<file path="src/rtl/alu_seq.sv">
// alu_seq -- registered ALU for the SAP CPU datapath.
//
// Add/sub with carry, logic, shift, compare and a multi-cycle shift-add
// multiply. Result and {C,Z,N,V} flags are held in registers for the
// controller's jump logic. One op is issued per start pulse. start is
// ignored while a multiply is in progress.
//
// Ports
//   clk_i      rising-edge clock
//   rst_i      asynchronous active-high reset
//   start_i    issue op (sampled only when busy_o=0)
//   op_i       operation code
//   a_i, b_i   operands (accumulator, B register)
//   out_en_i   drive bus_out_o with the result (else 0)
//   result_o   registered result
//   bus_out_o  out_en_i ? result_o : 0 (combinational)
//   flags_o    registered {C,Z,N,V}
//   busy_o     multiply in progress
//   done_o     one-cycle pulse: result/flags valid
module alu_seq #(
  parameter int WIDTH = 8
) (
  input  logic             clk_i,
  input  logic             rst_i,
  input  logic             start_i,
  input  logic [3:0]       op_i,
  input  logic [WIDTH-1:0] a_i,
  input  logic [WIDTH-1:0] b_i,
  input  logic             out_en_i,
  output logic [WIDTH-1:0] result_o,
  output logic [WIDTH-1:0] bus_out_o,
  output logic [3:0]       flags_o,
  output logic             busy_o,
  output logic             done_o
);

  localparam int CW = (WIDTH > 1) ? $clog2(WIDTH) : 1;
  localparam logic [CW-1:0] LAST_ITER = CW'(WIDTH - 1);

  localparam logic [3:0] OP_ADD = 4'h0, OP_SUB = 4'h1, OP_ADC = 4'h2, OP_SBB = 4'h3;
  localparam logic [3:0] OP_AND = 4'h4, OP_OR  = 4'h5, OP_XOR = 4'h6, OP_NOT = 4'h7;
  localparam logic [3:0] OP_SHL = 4'h8, OP_SHR = 4'h9, OP_CMP = 4'hA, OP_MUL = 4'hB;
  localparam logic [3:0] OP_INC = 4'hC, OP_DEC = 4'hD;

  typedef enum logic {S_IDLE, S_MUL} state_t;

  state_t             state_q, state_d;
  logic [WIDTH-1:0]   result_q, result_d;
  logic [3:0]         flags_q, flags_d;
  logic               done_q, done_d;
  logic [2*WIDTH-1:0] mcand_q, mcand_d;
  logic [WIDTH-1:0]   mplier_q, mplier_d;
  logic [2*WIDTH-1:0] prod_q, prod_d;
  logic [CW-1:0]      cnt_q, cnt_d;

  // Shared adder: every arithmetic op is a + y + ci with a per-op y/ci.
  logic [WIDTH-1:0] add_y;
  logic             add_ci;
  logic [WIDTH:0]   add_sum;
  logic             add_v;
  logic [2*WIDTH-1:0] prod_next;

  function automatic logic [3:0] mk_flags(input logic [WIDTH-1:0] r,
                                          input logic c, input logic v);
    return {c, (r == '0), r[WIDTH-1], v};
  endfunction

  always_comb begin
    add_y  = b_i;
    add_ci = 1'b0;
    case (op_i)
      OP_SUB, OP_CMP: begin add_y = ~b_i;          add_ci = 1'b1;       end
      OP_ADC:         begin add_y = b_i;           add_ci = flags_q[3]; end
      OP_SBB:         begin add_y = ~b_i;          add_ci = flags_q[3]; end
      OP_INC:         begin add_y = WIDTH'(1);     add_ci = 1'b0;       end
      OP_DEC:         begin add_y = ~WIDTH'(1);    add_ci = 1'b1;       end
      default:        ;
    endcase
  end

  assign add_sum = {1'b0, a_i} + {1'b0, add_y} + {{WIDTH{1'b0}}, add_ci};
  // Signed overflow: both addends share a sign that the sum does not.
  assign add_v   = (a_i[WIDTH-1] == add_y[WIDTH-1]) && (add_sum[WIDTH-1] != a_i[WIDTH-1]);

  // One shift-add step: add the shifted multiplicand when the current
  // multiplier LSB is set.
  assign prod_next = mplier_q[0] ? (prod_q + mcand_q) : prod_q;

  always_comb begin
    state_d  = state_q;
    result_d = result_q;
    flags_d  = flags_q;
    done_d   = 1'b0;
    mcand_d  = mcand_q;
    mplier_d = mplier_q;
    prod_d   = prod_q;
    cnt_d    = cnt_q;
    case (state_q)
      S_IDLE: begin
        if (start_i) begin
          done_d = (op_i != OP_MUL);
          case (op_i)
            OP_ADD, OP_SUB, OP_ADC, OP_SBB, OP_INC, OP_DEC: begin
              result_d = add_sum[WIDTH-1:0];
              flags_d  = mk_flags(add_sum[WIDTH-1:0], add_sum[WIDTH], add_v);
            end
            OP_CMP: flags_d = mk_flags(add_sum[WIDTH-1:0], add_sum[WIDTH], add_v);
            OP_AND: begin result_d = a_i & b_i; flags_d = mk_flags(a_i & b_i, 1'b0, 1'b0); end
            OP_OR:  begin result_d = a_i | b_i; flags_d = mk_flags(a_i | b_i, 1'b0, 1'b0); end
            OP_XOR: begin result_d = a_i ^ b_i; flags_d = mk_flags(a_i ^ b_i, 1'b0, 1'b0); end
            OP_NOT: begin result_d = ~a_i;      flags_d = mk_flags(~a_i, 1'b0, 1'b0);      end
            OP_SHL: begin
              result_d = {a_i[WIDTH-2:0], 1'b0};
              flags_d  = mk_flags({a_i[WIDTH-2:0], 1'b0}, a_i[WIDTH-1], 1'b0);
            end
            OP_SHR: begin
              result_d = {1'b0, a_i[WIDTH-1:1]};
              flags_d  = mk_flags({1'b0, a_i[WIDTH-1:1]}, a_i[0], 1'b0);
            end
            OP_MUL: begin
              state_d  = S_MUL;
              mcand_d  = {{WIDTH{1'b0}}, a_i};
              mplier_d = b_i;
              prod_d   = '0;
              cnt_d    = '0;
            end
            default: ;  // E/F: no state change, done still pulses
          endcase
        end
      end
      S_MUL: begin
        prod_d   = prod_next;
        mcand_d  = mcand_q << 1;
        mplier_d = mplier_q >> 1;
        cnt_d    = cnt_q + CW'(1);
        if (cnt_q == LAST_ITER) begin
          state_d  = S_IDLE;
          done_d   = 1'b1;
          result_d = prod_next[WIDTH-1:0];
          flags_d  = mk_flags(prod_next[WIDTH-1:0], |prod_next[2*WIDTH-1:WIDTH], 1'b0);
        end
      end
      default: state_d = S_IDLE;
    endcase
  end

  always_ff @(posedge clk_i or posedge rst_i) begin
    if (rst_i) begin
      state_q  <= S_IDLE;
      result_q <= '0;
      flags_q  <= '0;
      done_q   <= 1'b0;
      mcand_q  <= '0;
      mplier_q <= '0;
      prod_q   <= '0;
      cnt_q    <= '0;
    end else begin
      state_q  <= state_d;
      result_q <= result_d;
      flags_q  <= flags_d;
      done_q   <= done_d;
      mcand_q  <= mcand_d;
      mplier_q <= mplier_d;
      prod_q   <= prod_d;
      cnt_q    <= cnt_d;
    end
  end

  assign result_o  = result_q;
  assign flags_o   = flags_q;
  assign done_o    = done_q;
  assign busy_o    = (state_q == S_MUL);
  assign bus_out_o = out_en_i ? result_q : '0;

endmodule

</file>
<file path="config.mk">
export PLATFORM = ihp-sg13g2
export DESIGN_NAME = alu_seq
export DESIGN_NICKNAME = d
export VERILOG_FILES = /design/src/rtl/alu_seq.sv
export SDC_FILE = /design/constraint.sdc
export NUM_CORES = 1
export LEC_CHECK = 0
export ABC_AREA = 1
export BUFFER_PORTS_ARGS = -buffer_cell sg13g2_buf_2
export CAP_MARGIN = 20
export CORE_MARGIN = 24
export CORE_UTILIZATION = 40
export CTS_BUF_LIST = sg13g2_buf_2 sg13g2_buf_4 sg13g2_buf_8
export CTS_CLUSTER_SIZE = 6
export DETAILED_ROUTE_END_ITERATION = 16
export PLACE_DENSITY = 0.64
export SLEW_MARGIN = 20
export SYNTH_ARGS = -nofsm -noshare
export SYNTH_HDL_FRONTEND = slang
export SYNTH_SLANG_ARGS = --single-unit
export TNS_END_PERCENT = 30
</file>
<file path="constraint.sdc">
create_clock -name clk_i -period 6.58 [get_ports clk_i]
set_input_delay 1.316 -clock clk_i [delete_from_list [all_inputs] [get_ports clk_i]]
set_output_delay 1.316 -clock clk_i [all_outputs]
set_load 0.02 [all_outputs]
</file>
# Word level (Yosys, flattened, before mapping)
# Index checks and enable logic that the tools add are counted.
# totals
regBits	57
latchBits	0
mem_bits_rw	0
rom_bits	0
output_inout_bits	22
wordCells	90
mem_count	0
# op_classes
add_sub_neg	4
n_mul	0
div_mod_pow	0
magnitude_cmp	0
n_eq_ne	22
n_shift	0
mux	31
bitwise	6
n_reduce_logical	19
# ops
cell	count
16-bit two-way mux	5
16-bit case mux with 2 select lines	2
8-bit case mux with 7 select lines	1
8-bit zero test	6
8-bit two-way mux	5
8-bit case mux with 2 select lines	2
4-bit case mux with 7 select lines	1
4-bit == test (second input constant)	6
8-bit case mux with 3 select lines	1
16-bit adder	1
4-bit by 3-bit == test with 1-bit output (second input constant)	4
8-bit NOT	2
7-bit zero test	2
8-bit by 8-bit adder with 9-bit output	1
9-bit by 1-bit adder with 9-bit output	1
8-bit bitwise AND	1
4-bit by 2-bit == test with 1-bit output (second input constant)	2
4-bit two-way mux	2
8-bit by 1-bit != test with 1-bit output (second input constant)	1
8-bit by 2-bit != test with 1-bit output (second input constant)	1
8-bit OR	1
4-bit case mux with 2 select lines	1
8-bit OR reduction	1
8-bit XOR	1
other kinds (21)	31

# Logic depth before layout (Yosys ltp)
# Gate-level depths: netlist of the first run.
# logic_depth
ltp_word	10
mapped_depth	26

# Least setup slack after synthesis of the first run
# OpenSTA, ideal clock, no wires.
# synth_timing
kind	in2reg
start	in op_i[3]
end	reg flags_q[2], in the netlist flags_o[2]
t_arrival_ns	2.853
setup_slack_ns	3.604
path_stages	23
n_path_buf	2
path_cell_list	inv_4 > nor2_2 > nand3_1 > buf_4 > nand3_1 > buf_8 > o21ai_1 > xnor2_1 > nor2b_2 > nor2b_2 > nand2_2 > nand3_1 > nand2_2 > nand2_2 > nand2_2 > nand2_2 > nand3_1 > nand2b_2 > xnor2_1 > nand2_1 > nand2_1 > nand2_1 > a21oi_1
# synth_between
elab_chain_cells	9
word_cells_on_any_way	27
# synth_lines
element	line	text
from (decl)	26	input logic [3:0] op_i,
4-bit == test (tied with other cells)	71, 102	
3-bit OR reduction (no line)	n/a	
8-bit case mux with 3 select lines	71	case (op_i)
8-bit by 8-bit adder with 9-bit output	81	assign add_sum = {1'b0, a_i} + {1'b0, add_y} + {{WIDTH{1'b0}}, add_ci};
9-bit by 1-bit adder with 9-bit output	81	
8-bit zero test	65	return {c, (r == '0), r[WIDTH-1], v};
4-bit case mux with 7 select lines	102	case (op_i)
4-bit two-way mux	100	if (start_i) begin
4-bit case mux with 2 select lines	98	case (state_q)
to (signal assigned)	160	flags_q <= flags_d;
to (decl)	49	logic [3:0] flags_q, flags_d;
# Several ways; a longest one is shown, not always the timed one. The select of a mux whose other input is x is not followed.
# A chain may end at the register's enable or synchronous reset.

# Worst setup path after layout of the first run
# Same ends and word-level chain as after synthesis.

==> run metrics, run 1 <==
post_cts resized=0; Worst-Margin Slew=494.2 ps; power consumption=1.590 mW; DR vias=4603; worst reg2reg setup slack=4440 ps; Synth Cell Area=8011 um^2; Tcrit/Tclk final=0.4789; Crit path largest cell delay=290 ps; commonest non-fill, non-tap cell in the layout=nand2_1; Final WS setup=3429 ps; Final Hold Viols=0; max_cap viols=0; critical path class=input port to flip-flop; ANT nets after route=0; global route overflow=0; drt drc=0; Antenna Cells=0; status=finished, violations left; max-fanout violation count=1; crit start category=input port; vias in the first global route=4624; Chip Width=189.5 um; syn_nets=709; Max Slew Vio Count=0; cell mode on critical path=nand2_2; Slowest-stage cell, CP=nand3_1; FMAX=317.4 MHz; skew final=5.896 ps; first-pass GRT wire length=28620 um; largest net degree at the start of global routing=17; height of the die=189.5 um; H-tree lvl count=4; clk buf depth=2; crit path cell chain=buf_2 > inv_4 > nor2_2 > nand3_1 > nand3_1 > o21ai_1 > xnor2_1 > nor2b_2 > nor2b_2 > nand2_2 > nand3_1 > nand2_2 > nand2_2 > nand2_2 > nand2_2 > nand3_1 > nand2b_2 > xnor2_1 > nand2_1 > nand2_1 > nand2_1 > a21oi_1; Syn Inst Count=685; power per cell area=179.0 nW/um^2; CTS tree=built; CTS Sinks=57; TritonRoute pass-1 iters=5; die area=35920 um^2; Yosys cell types=33; min-delay worst type=flip-flop to flip-flop; syn_area_per_cell=11.69 um^2; crit path DAT=3250 ps; most frequent cells in the layout=169 x nand2_1, 115 x inv_1, 57 x dfrbpq_1; Ports=46; pre-CTS WS=3234 ps; n_taps=0; IO Port Bufs=45; failing checks=max-fanout violations; Seq cells post-synth=57; CTS Root Cell=buf_8; Site Rows=36; post-synthesis sequential area ratio=0.3486; routed len/inst=23.35 um; number of vias per cell=6.041; clk slew on worst S/H paths=30 ps; WL Metal2=8882 um; layout cell share with drive strength beyond 1=0.1247; CP required=6680 ps; nets@finish=781; ys flop type=dfrbpq_1; initial antenna violation count=0; Num CTS Buffers=17; worst-path fanout max=8; RD Place Congestion=0.5203; CTS hold repair buffers=0; Slew headroom=0.8029; minimum clock period=3151 ps; Setup violations, final=0; Metal4 Wirelength=816 um; worst hold slack=287.1 ps; RSZ-0062 raised after global routing=false; Final HPWL DP=14290 um; P&R area growth vs syn=10.87%; GRT Total Usage=0.06805; worst skew pair latency=220 ps; worst vdd rail ir drop=3.601 mV; setup TNS after final layout=0 ps; postcts setup bufs=0; Initial Utilization=0.4171; core area=19200 um^2; crit path capture type=flip-flop; Leakage=683.8 nW; Routed WL=17790 um; Iteration-0 DRC Markers=313; yosys warns=1; DR WL Metal3=8067 um
## sequential cells by signal, indices dropped and copies added (netlist names)
| name | cells |
|---|---|
| mcand_q | 16 |
| cnt_q | 3 |
| done_o | 1 |
| busy_o | 1 |
| mplier_q | 8 |
| flags_o | 4 |
| prod_q | 16 |
| result_o | 8 |
## critical path, delay by kind of cell
kind / cells / cell delay [ps]
and+or+nand+nor: 16 / 1260
AOI/OAI and AO/OA: 2 / 280
xor gates and xnor gates: 2 / 270
buffers and inverters: 2 / 120
## Yosys cell counts, types with 2 or more instances
master | count | area [um^2]
a21o_1 | 5 | 63.50
a21oi_1 | 35 | 317.5
a21oi_2 | 2 | 29.03
a221oi_1 | 5 | 72.58
a22oi_1 | 27 | 292.9
and2_1 | 5 | 45.36
buf_1 | 20 | 145.2
buf_2 | 2 | 18.14
buf_4 | 2 | 29.03
dfrbpq_1 | 57 | 2792
inv_1 | 108 | 587.9
inv_2 | 2 | 14.52
nand2_1 | 169 | 1227
nand2_2 | 19 | 206.8
nand2b_1 | 15 | 136.1
nand3_1 | 42 | 381.0
nand3b_1 | 2 | 25.40
nand4_1 | 5 | 54.43
nor2_1 | 52 | 377.4
nor2_2 | 3 | 32.66
nor2b_1 | 7 | 63.50
nor2b_2 | 4 | 50.80
nor3_1 | 9 | 81.65
nor4_1 | 9 | 97.98
o21ai_1 | 53 | 480.8
xnor2_1 | 12 | 174.2
xor2_1 | 8 | 116.1
## final cells by class
| cell class | instances | area [um^2] |
|---|---|---|
| fill | 1207 | 10320 |
| clock buffer | 17 | 401.0 |
| sequential | 57 | 2792 |
| multi-input combinational | 492 | 4389 |
| inverter | 111 | 613.3 |
| timing repair buffer | 78 | 647.7 |
| clock inverter | 7 | 38.10 |
## report_power, final
group | internal, mW | total (mW) | switching (mW)
clock network | 0.191 | 0.301 | 0.110
logic | 0.204 | 0.566 | 0.362
registers | 0.660 | 0.723 | 0.0627
## cell families after synthesis
kind of cell / share of synthesized area
buffers and inverters: 0.1035
and+or+nand+nor: 0.3525
DFF: 0.3486
AOI/OAI and AO/OA: 0.1569
muxes: 0.002265
xor gates and xnor gates: 0.03624
## layer usage
metal,vias up,track usage,share of wire
Metal3,166,0.1125,0.45
Metal2,2044,0.1651,0.50
Metal4,6,0,0.046
Metal1,2387,-,-
Metal5,-,0,0.0015
## metrics by stage
step                      instance area (um^2)  utilization  std cells
final                                     8881       0.4625        762
after global routing                      8881       0.4625        762
after CTS                                 8881       0.4625        762
after detailed placement                  8442       0.4396        738
after global placement                    8442       0.4396        738
after floorplan                           8011            -        685
## worst paths after layout
kind                             from           to  cells after the start
max reg2reg                mcand_q[0]   flags_o[3]                     24
min                        flags_o[1]   flags_o[1]                      2
min reg2reg                flags_o[1]   flags_o[1]                      2
min in group asynchronous       rst_i  mcand_q[14]                      2
max                           op_i[3]   flags_o[2]                     22
max in group asynchronous       rst_i   mcand_q[0]                      5
(Power assumes the default switching activity.)
==> run 2, diff against run 1 <==
--- a/config.mk
+++ b/config.mk
@@ -13,7 +13,7 @@
 export CTS_BUF_LIST = sg13g2_buf_2 sg13g2_buf_4 sg13g2_buf_8
 export CTS_CLUSTER_SIZE = 6
 export DETAILED_ROUTE_END_ITERATION = 16
-export PLACE_DENSITY = 0.64
+export PLACE_DENSITY = 0.66
 export SLEW_MARGIN = 20
 export SYNTH_ARGS = -nofsm -noshare
 export SYNTH_HDL_FRONTEND = slang
==> constraint.sdc (replaced) <==
create_clock -name clk_i -period 2.6 [get_ports clk_i]
set_input_delay 0.52 -clock clk_i [delete_from_list [all_inputs] [get_ports clk_i]]
set_output_delay 0.52 -clock clk_i [all_outputs]
set_load 0.02 [all_outputs]
==> run 2 against run 1 <==
Against the previous run:
- clock skew up 3.4 ps
- design area rose by 0.35%
- global-route usage about the same
- highest routed layer unchanged
- critical path depth up 1
- the run still ends with max-fanout violations unresolved
==> run metrics, run 2 (synthesis gave the netlist of run 1 again) <==
CTS Root Cell=buf_8; crit path capture type=flip-flop; fill count=1250; die area=35920 um^2; commonest non-fill, non-tap cell in the layout=nand2_1; critical path class=input port to flip-flop; core area=19200 um^2; clk slew on worst S/H paths=30 ps; H-tree lvl count=4; power per cell area=453.8 nW/um^2; max-fanout violation count=1; Final Hold Viols=0; max_cap viols=0; FMAX=445.5 MHz; hold path endpoint=cnt_q[1]; worst vdd rail ir drop=15.90 mV; most frequent cells in the layout=169 x nand2_1, 115 x inv_1, 57 x dfrbpq_1; IO Port Bufs=45; crit path DAT=2350 ps; height of the die=189.5 um; Initial Utilization=0.4171; CTS tree=built; min-delay worst type=flip-flop to flip-flop; clk buf depth=2; status=finished, violations left; Multi-input gate area=4389 um^2; pre-CTS WS=176.2 ps; hold_sp=cnt_q[1]; fin area=8912 um^2; Slew headroom=0.8026; Chip Width=189.5 um; largest net degree at the start of global routing=17; Ports=46; cell mode on critical path=nand2_2; routed len/inst=23.66 um; Regs by FF count=mcand_q x16, prod_q x16; failing checks=max-fanout violations; worst hold slack=286.2 ps; Slowest-stage cell, CP=nand3_1; Iteration-0 DRC Markers=249; DP Area=8473 um^2; post_cts resized=0; RSZ-0062 raised after global routing=false; Max Slew Vio Count=0; worst reg2reg setup slack=450 ps; Worst-Margin Slew=495.0 ps; Setup violations, final=0; drt drc=0; minimum clock period=2245 ps; hold path cells=2; CP required=2700 ps; CTS Sinks=57; worst skew pair latency=230 ps; Antenna Cells=0; Leakage=671.6 nW; RD Place Congestion=0.5225; TritonRoute pass-1 iters=4; Tcrit/Tclk final=0.8634; Placed Cells=742; P&R area growth vs syn=11.26%; worst flop-to-flop path endpoint=flags_o[3]; crit start category=input port; skew final=9.331 ps; Non-Filler Instances=766; R2R cell count=23; Final HPWL DP=14350 um; Num CTS Buffers=17; Crit path largest cell delay=150 ps; n_taps=0; first-pass GRT wire length=28500 um; DR vias=4668; sequential cell area=2792 um^2; r2r startpoint=mcand_q[0]; CTS hold repair buffers=0; Final WS setup=355.1 ps; initial antenna violation count=0; setup TNS after final layout=0 ps; postcts setup bufs=0; worst-path fanout max=8; number of vias per cell=6.094; nets@finish=785; global route overflow=0; crit path cell chain=buf_2 > inv_4 > nor2_2 > nand3_1 > nand2_2 > a21oi_1 > o21ai_1 > xnor2_1 > nor2b_2 > nor2b_2 > nand2_2 > nand3_1 > nand2_2 > nand2_2 > nand2_2 > nand2_2 > nand3_1 > nand2b_2 > xnor2_1 > nand2_1 > nand2_1 > nand2_1 > a21oi_1; Routed WL=18130 um; ANT nets after route=0; Site Rows=36; layout cell share with drive strength beyond 1=0.1253; GRT Total Usage=0.06797; vias in the first global route=4655
==> run 2: cell count changes in the layout (fill, tap and decap cells not counted), sizes merged <==
cell	previous run	this run
buf	95	99
==> run 2: worst max-delay path by stage <==
| stage | startpoint | end | depth (start not counted) |
|---|---|---|---|
| final | op_i[3] | flags_o[2] | 23 |
| after global routing | op_i[3] | flags_o[3] | 25 |
| after CTS | op_i[3] | flags_o[2] | 23 |
| after detailed placement | op_i[3] | flags_o[2] | 23 |
| after global placement | op_i[3] | flags_o[2] | 23 |
| after floorplan | op_i[3] | flags_o[2] | 23 |
==> run 2: per-layer routing <==
metal	vias up	part of all wire	track usage	routed length, um
Metal1	2398	-	-	-
Metal2	2127	0.49	0.1648	8909
Metal3	139	0.46	0.1121	8331
Metal4	4	0.047	0.0006166	858
Metal5	-	0.0014	0	26
==> run 2: critical path, delay by kind of cell <==
family / cells / cell delay [ps]
simple gates: 16 / 1230
xor+xnor: 2 / 270
compound gates: 3 / 220
buf+inv: 2 / 120
==> run 2: cell type report <==
| type | count | share of cell area |
|---|---|---|
| clock buffer | 17 | 0.04499 |
| clock inverter | 7 | 0.004275 |
| inverter | 111 | 0.06881 |
| multi-input combinational | 492 | 0.4925 |
| sequential | 57 | 0.3133 |
| timing repair buffer | 82 | 0.07614 |
==> run 2: power breakdown <==
group	switching [mW]	internal, mW
Sequential	0.162	1.67
Clock	0.277	0.482
Combinational	0.934	0.518
==> run 2: stage by stage <==
step | power (mW) | util
after global placement | 3.241 | 0.4412
final | 4.044 | 0.4641
after detailed placement | 3.283 | 0.4412
after floorplan | 2.846 | -
after global routing | 4.304 | 0.4641
after CTS | 4.058 | 0.4641
==> run 3, diff against run 2 <==
--- a/config.mk
+++ b/config.mk
@@ -13,7 +13,7 @@
 export CTS_BUF_LIST = sg13g2_buf_2 sg13g2_buf_4 sg13g2_buf_8
 export CTS_CLUSTER_SIZE = 6
 export DETAILED_ROUTE_END_ITERATION = 16
-export PLACE_DENSITY = 0.66
+export PLACE_DENSITY = 0.7
 export SLEW_MARGIN = 20
 export SYNTH_ARGS = -nofsm -noshare
 export SYNTH_HDL_FRONTEND = slang
==> run 3 against run 2 <==
Against the previous run:
- the run still ends with max-fanout violations unresolved
- fmax shrank 1.4%
- die area is the same
- power shrank 0.37%
- cell count is the same
- combinational power is essentially flat
- sequential share of layout area is essentially flat
- clock skew shrank 2.8 ps
- hold slack is essentially flat
- critical path depth is the same
- clock power grew 0.5%
- largest cell class unchanged
- highest routed layer unchanged
==> run metrics, run 3 (synthesis gave the netlist of run 1 again) <==
crit start category=input port; IO Port Bufs=45; Worst Setup EP=flags_o[2]; status=finished, violations left; Metal4 GRT Util=0.002343; nets@finish=785; global route overflow=0; TritonRoute pass-1 iters=4; FMAX=439.4 MHz; height of the die=189.5 um; Iteration-0 DRC Markers=300; H-tree lvl count=4; worst-path fanout max=8; Sw Pwr=1.357 mW; Final Util=0.4640; CTS Sinks=57; critical path class=input port to flip-flop; Final Hold Viols=0; clk slew on worst S/H paths=30 ps; hold_sp=cnt_q[1]; Tcrit/Tclk final=0.8753; n_taps=0; failing checks=max-fanout violations; DR vias=4648; Setup violations, final=0; Non-Filler Instances=766; RSZ-0062 raised after global routing=false; Regs by FF count=mcand_q x16, prod_q x16; core area=19200 um^2; CP Launch Point=op_i[3]; Final HPWL DP=14260 um; commonest non-fill, non-tap cell in the layout=nand2_1; vias in the first global route=4639; worst reg2reg setup slack=490 ps; Leakage=681.0 nW; CTS hold repair buffers=0; die area=35920 um^2; Placed Cells=742; clk buf depth=2; GRT Total Usage=0.06818; Net Sw Frac=0.3368; P&R area growth vs syn=11.23%; power per cell area=452.2 nW/um^2; fill count=1194; cell mode on critical path=nand2_2; Antenna Cells=0; GRT Metal3 Usage=0.1123; first-pass GRT wire length=28520 um; Crit path largest cell delay=160 ps; Ports=46; max-fanout violation count=1; Sequential Power Share=0.456; Max Slew Vio Count=0; Initial Utilization=0.4171; worst flop-to-flop path endpoint=flags_o[3]; setup TNS after final layout=0 ps; Slew headroom=0.8296; CTS Root Cell=buf_8; Site Rows=36; Num CTS Buffers=17; RD Place Congestion=0.5265; ANT nets after route=0; global route hottest layer=Metal2; CTS tree=built; minimum clock period=2276 ps; routed len/inst=23.37 um; initial antenna violation count=0; most frequent cells in the layout=169 x nand2_1, 115 x inv_1, 57 x dfrbpq_1; Worst-Margin Slew=427.4 ps; cell internal pwr=2.671 mW; layout cell share with drive strength beyond 1=0.1240; postcts setup bufs=0; min-delay worst type=flip-flop to flip-flop; worst vdd rail ir drop=13.85 mV; Slowest-stage cell, CP=nand3_1; drt drc=0; crit path DAT=2380 ps; r2r startpoint=prod_q[0]; Chip Width=189.5 um; CP required=2700 ps; Clk pwr share=0.190; largest net degree at the start of global routing=17; R2R cell count=23; post_cts resized=0; Routed WL=17900 um; crit path capture type=flip-flop; max_cap viols=0; crit path cell chain=buf_2 > inv_4 > nor2_2 > nand3_1 > nand2_2 > a21oi_1 > o21ai_1 > xnor2_1 > nor2b_2 > nor2b_2 > nand2_2 > nand3_1 > nand2_2 > nand2_2 > nand2_2 > nand2_2 > nand3_1 > nand2b_2 > xnor2_1 > nand2_1 > nand2_1 > nand2_1 > a21oi_1; grt Metal2 use=0.1638; worst skew pair latency=230 ps; number of vias per cell=6.068; Gate power share=0.354; skew final=6.520 ps
run 3: cell count changes in the layout (fill, tap and decap cells not counted):
cell | previous run | this run
buf_2 | 46 | 45
buf_1 | 36 | 37
run 3: layer usage:
layer	wire length (um)	up-vias
Metal4	1093	2
Metal3	8155	172
Metal5	2	-
Metal1	-	2400
Metal2	8649	2074
run 3: power by group through the flow:
stage               combinational (mW)  clock, mW  sequential [mW]
floorplan                        0.996          0             1.85
global placement                  1.40          0             1.84
detailed placement                1.42          0             1.85
CTS                               1.43      0.779             1.84
global route                      1.61      0.820             1.87
finish                            1.43      0.764             1.84
run 3: worst min path at each step:
stage	endpoint	slack [ps]	cells past startpoint
2_1_floorplan	cnt_q[1]	260	2
3_3_place_gp	cnt_q[1]	270	2
3_5_place_dp	cnt_q[1]	280	2
4_1_cts	cnt_q[1]	290	2
5_1_grt	cnt_q[1]	310	2
6_report	cnt_q[1]	290	2
run 3: layout make-up:
cell class	instances	area [um^2]	share of cell area
clock buffers	17	401.0	0.04500
clock inverters	7	38.10	0.004276
inverters	111	613.3	0.06883
multi-input cells	492	4389	0.4926
flip-flops and latches	57	2792	0.3134
repair buffers	82	676.8	0.07595
run 3: critical path: cells and delay by family:
kind | cells | cell delay [ps]
xor gates and xnor gates | 2 | 280
and+or+nand+nor | 16 | 1230
AOI/OAI and AO/OA | 3 | 240
buffers and inverters | 2 | 120
run 3: stage by stage:
step / total power, mW / worst slack [ps] / hold slack (ps) / area (um^2)
6_report: 4.029 / 324.2 / 285.9 / 8911
5_1_grt: 4.305 / 168.9 / 305.8 / 8911
4_1_cts: 4.050 / 383.5 / 287.0 / 8911
3_5_place_dp: 3.271 / 133.8 / 279.6 / 8471
3_3_place_gp: 3.239 / 301.9 / 272.0 / 8471
2_1_floorplan: 2.846 / 419.5 / 261.4 / 8011
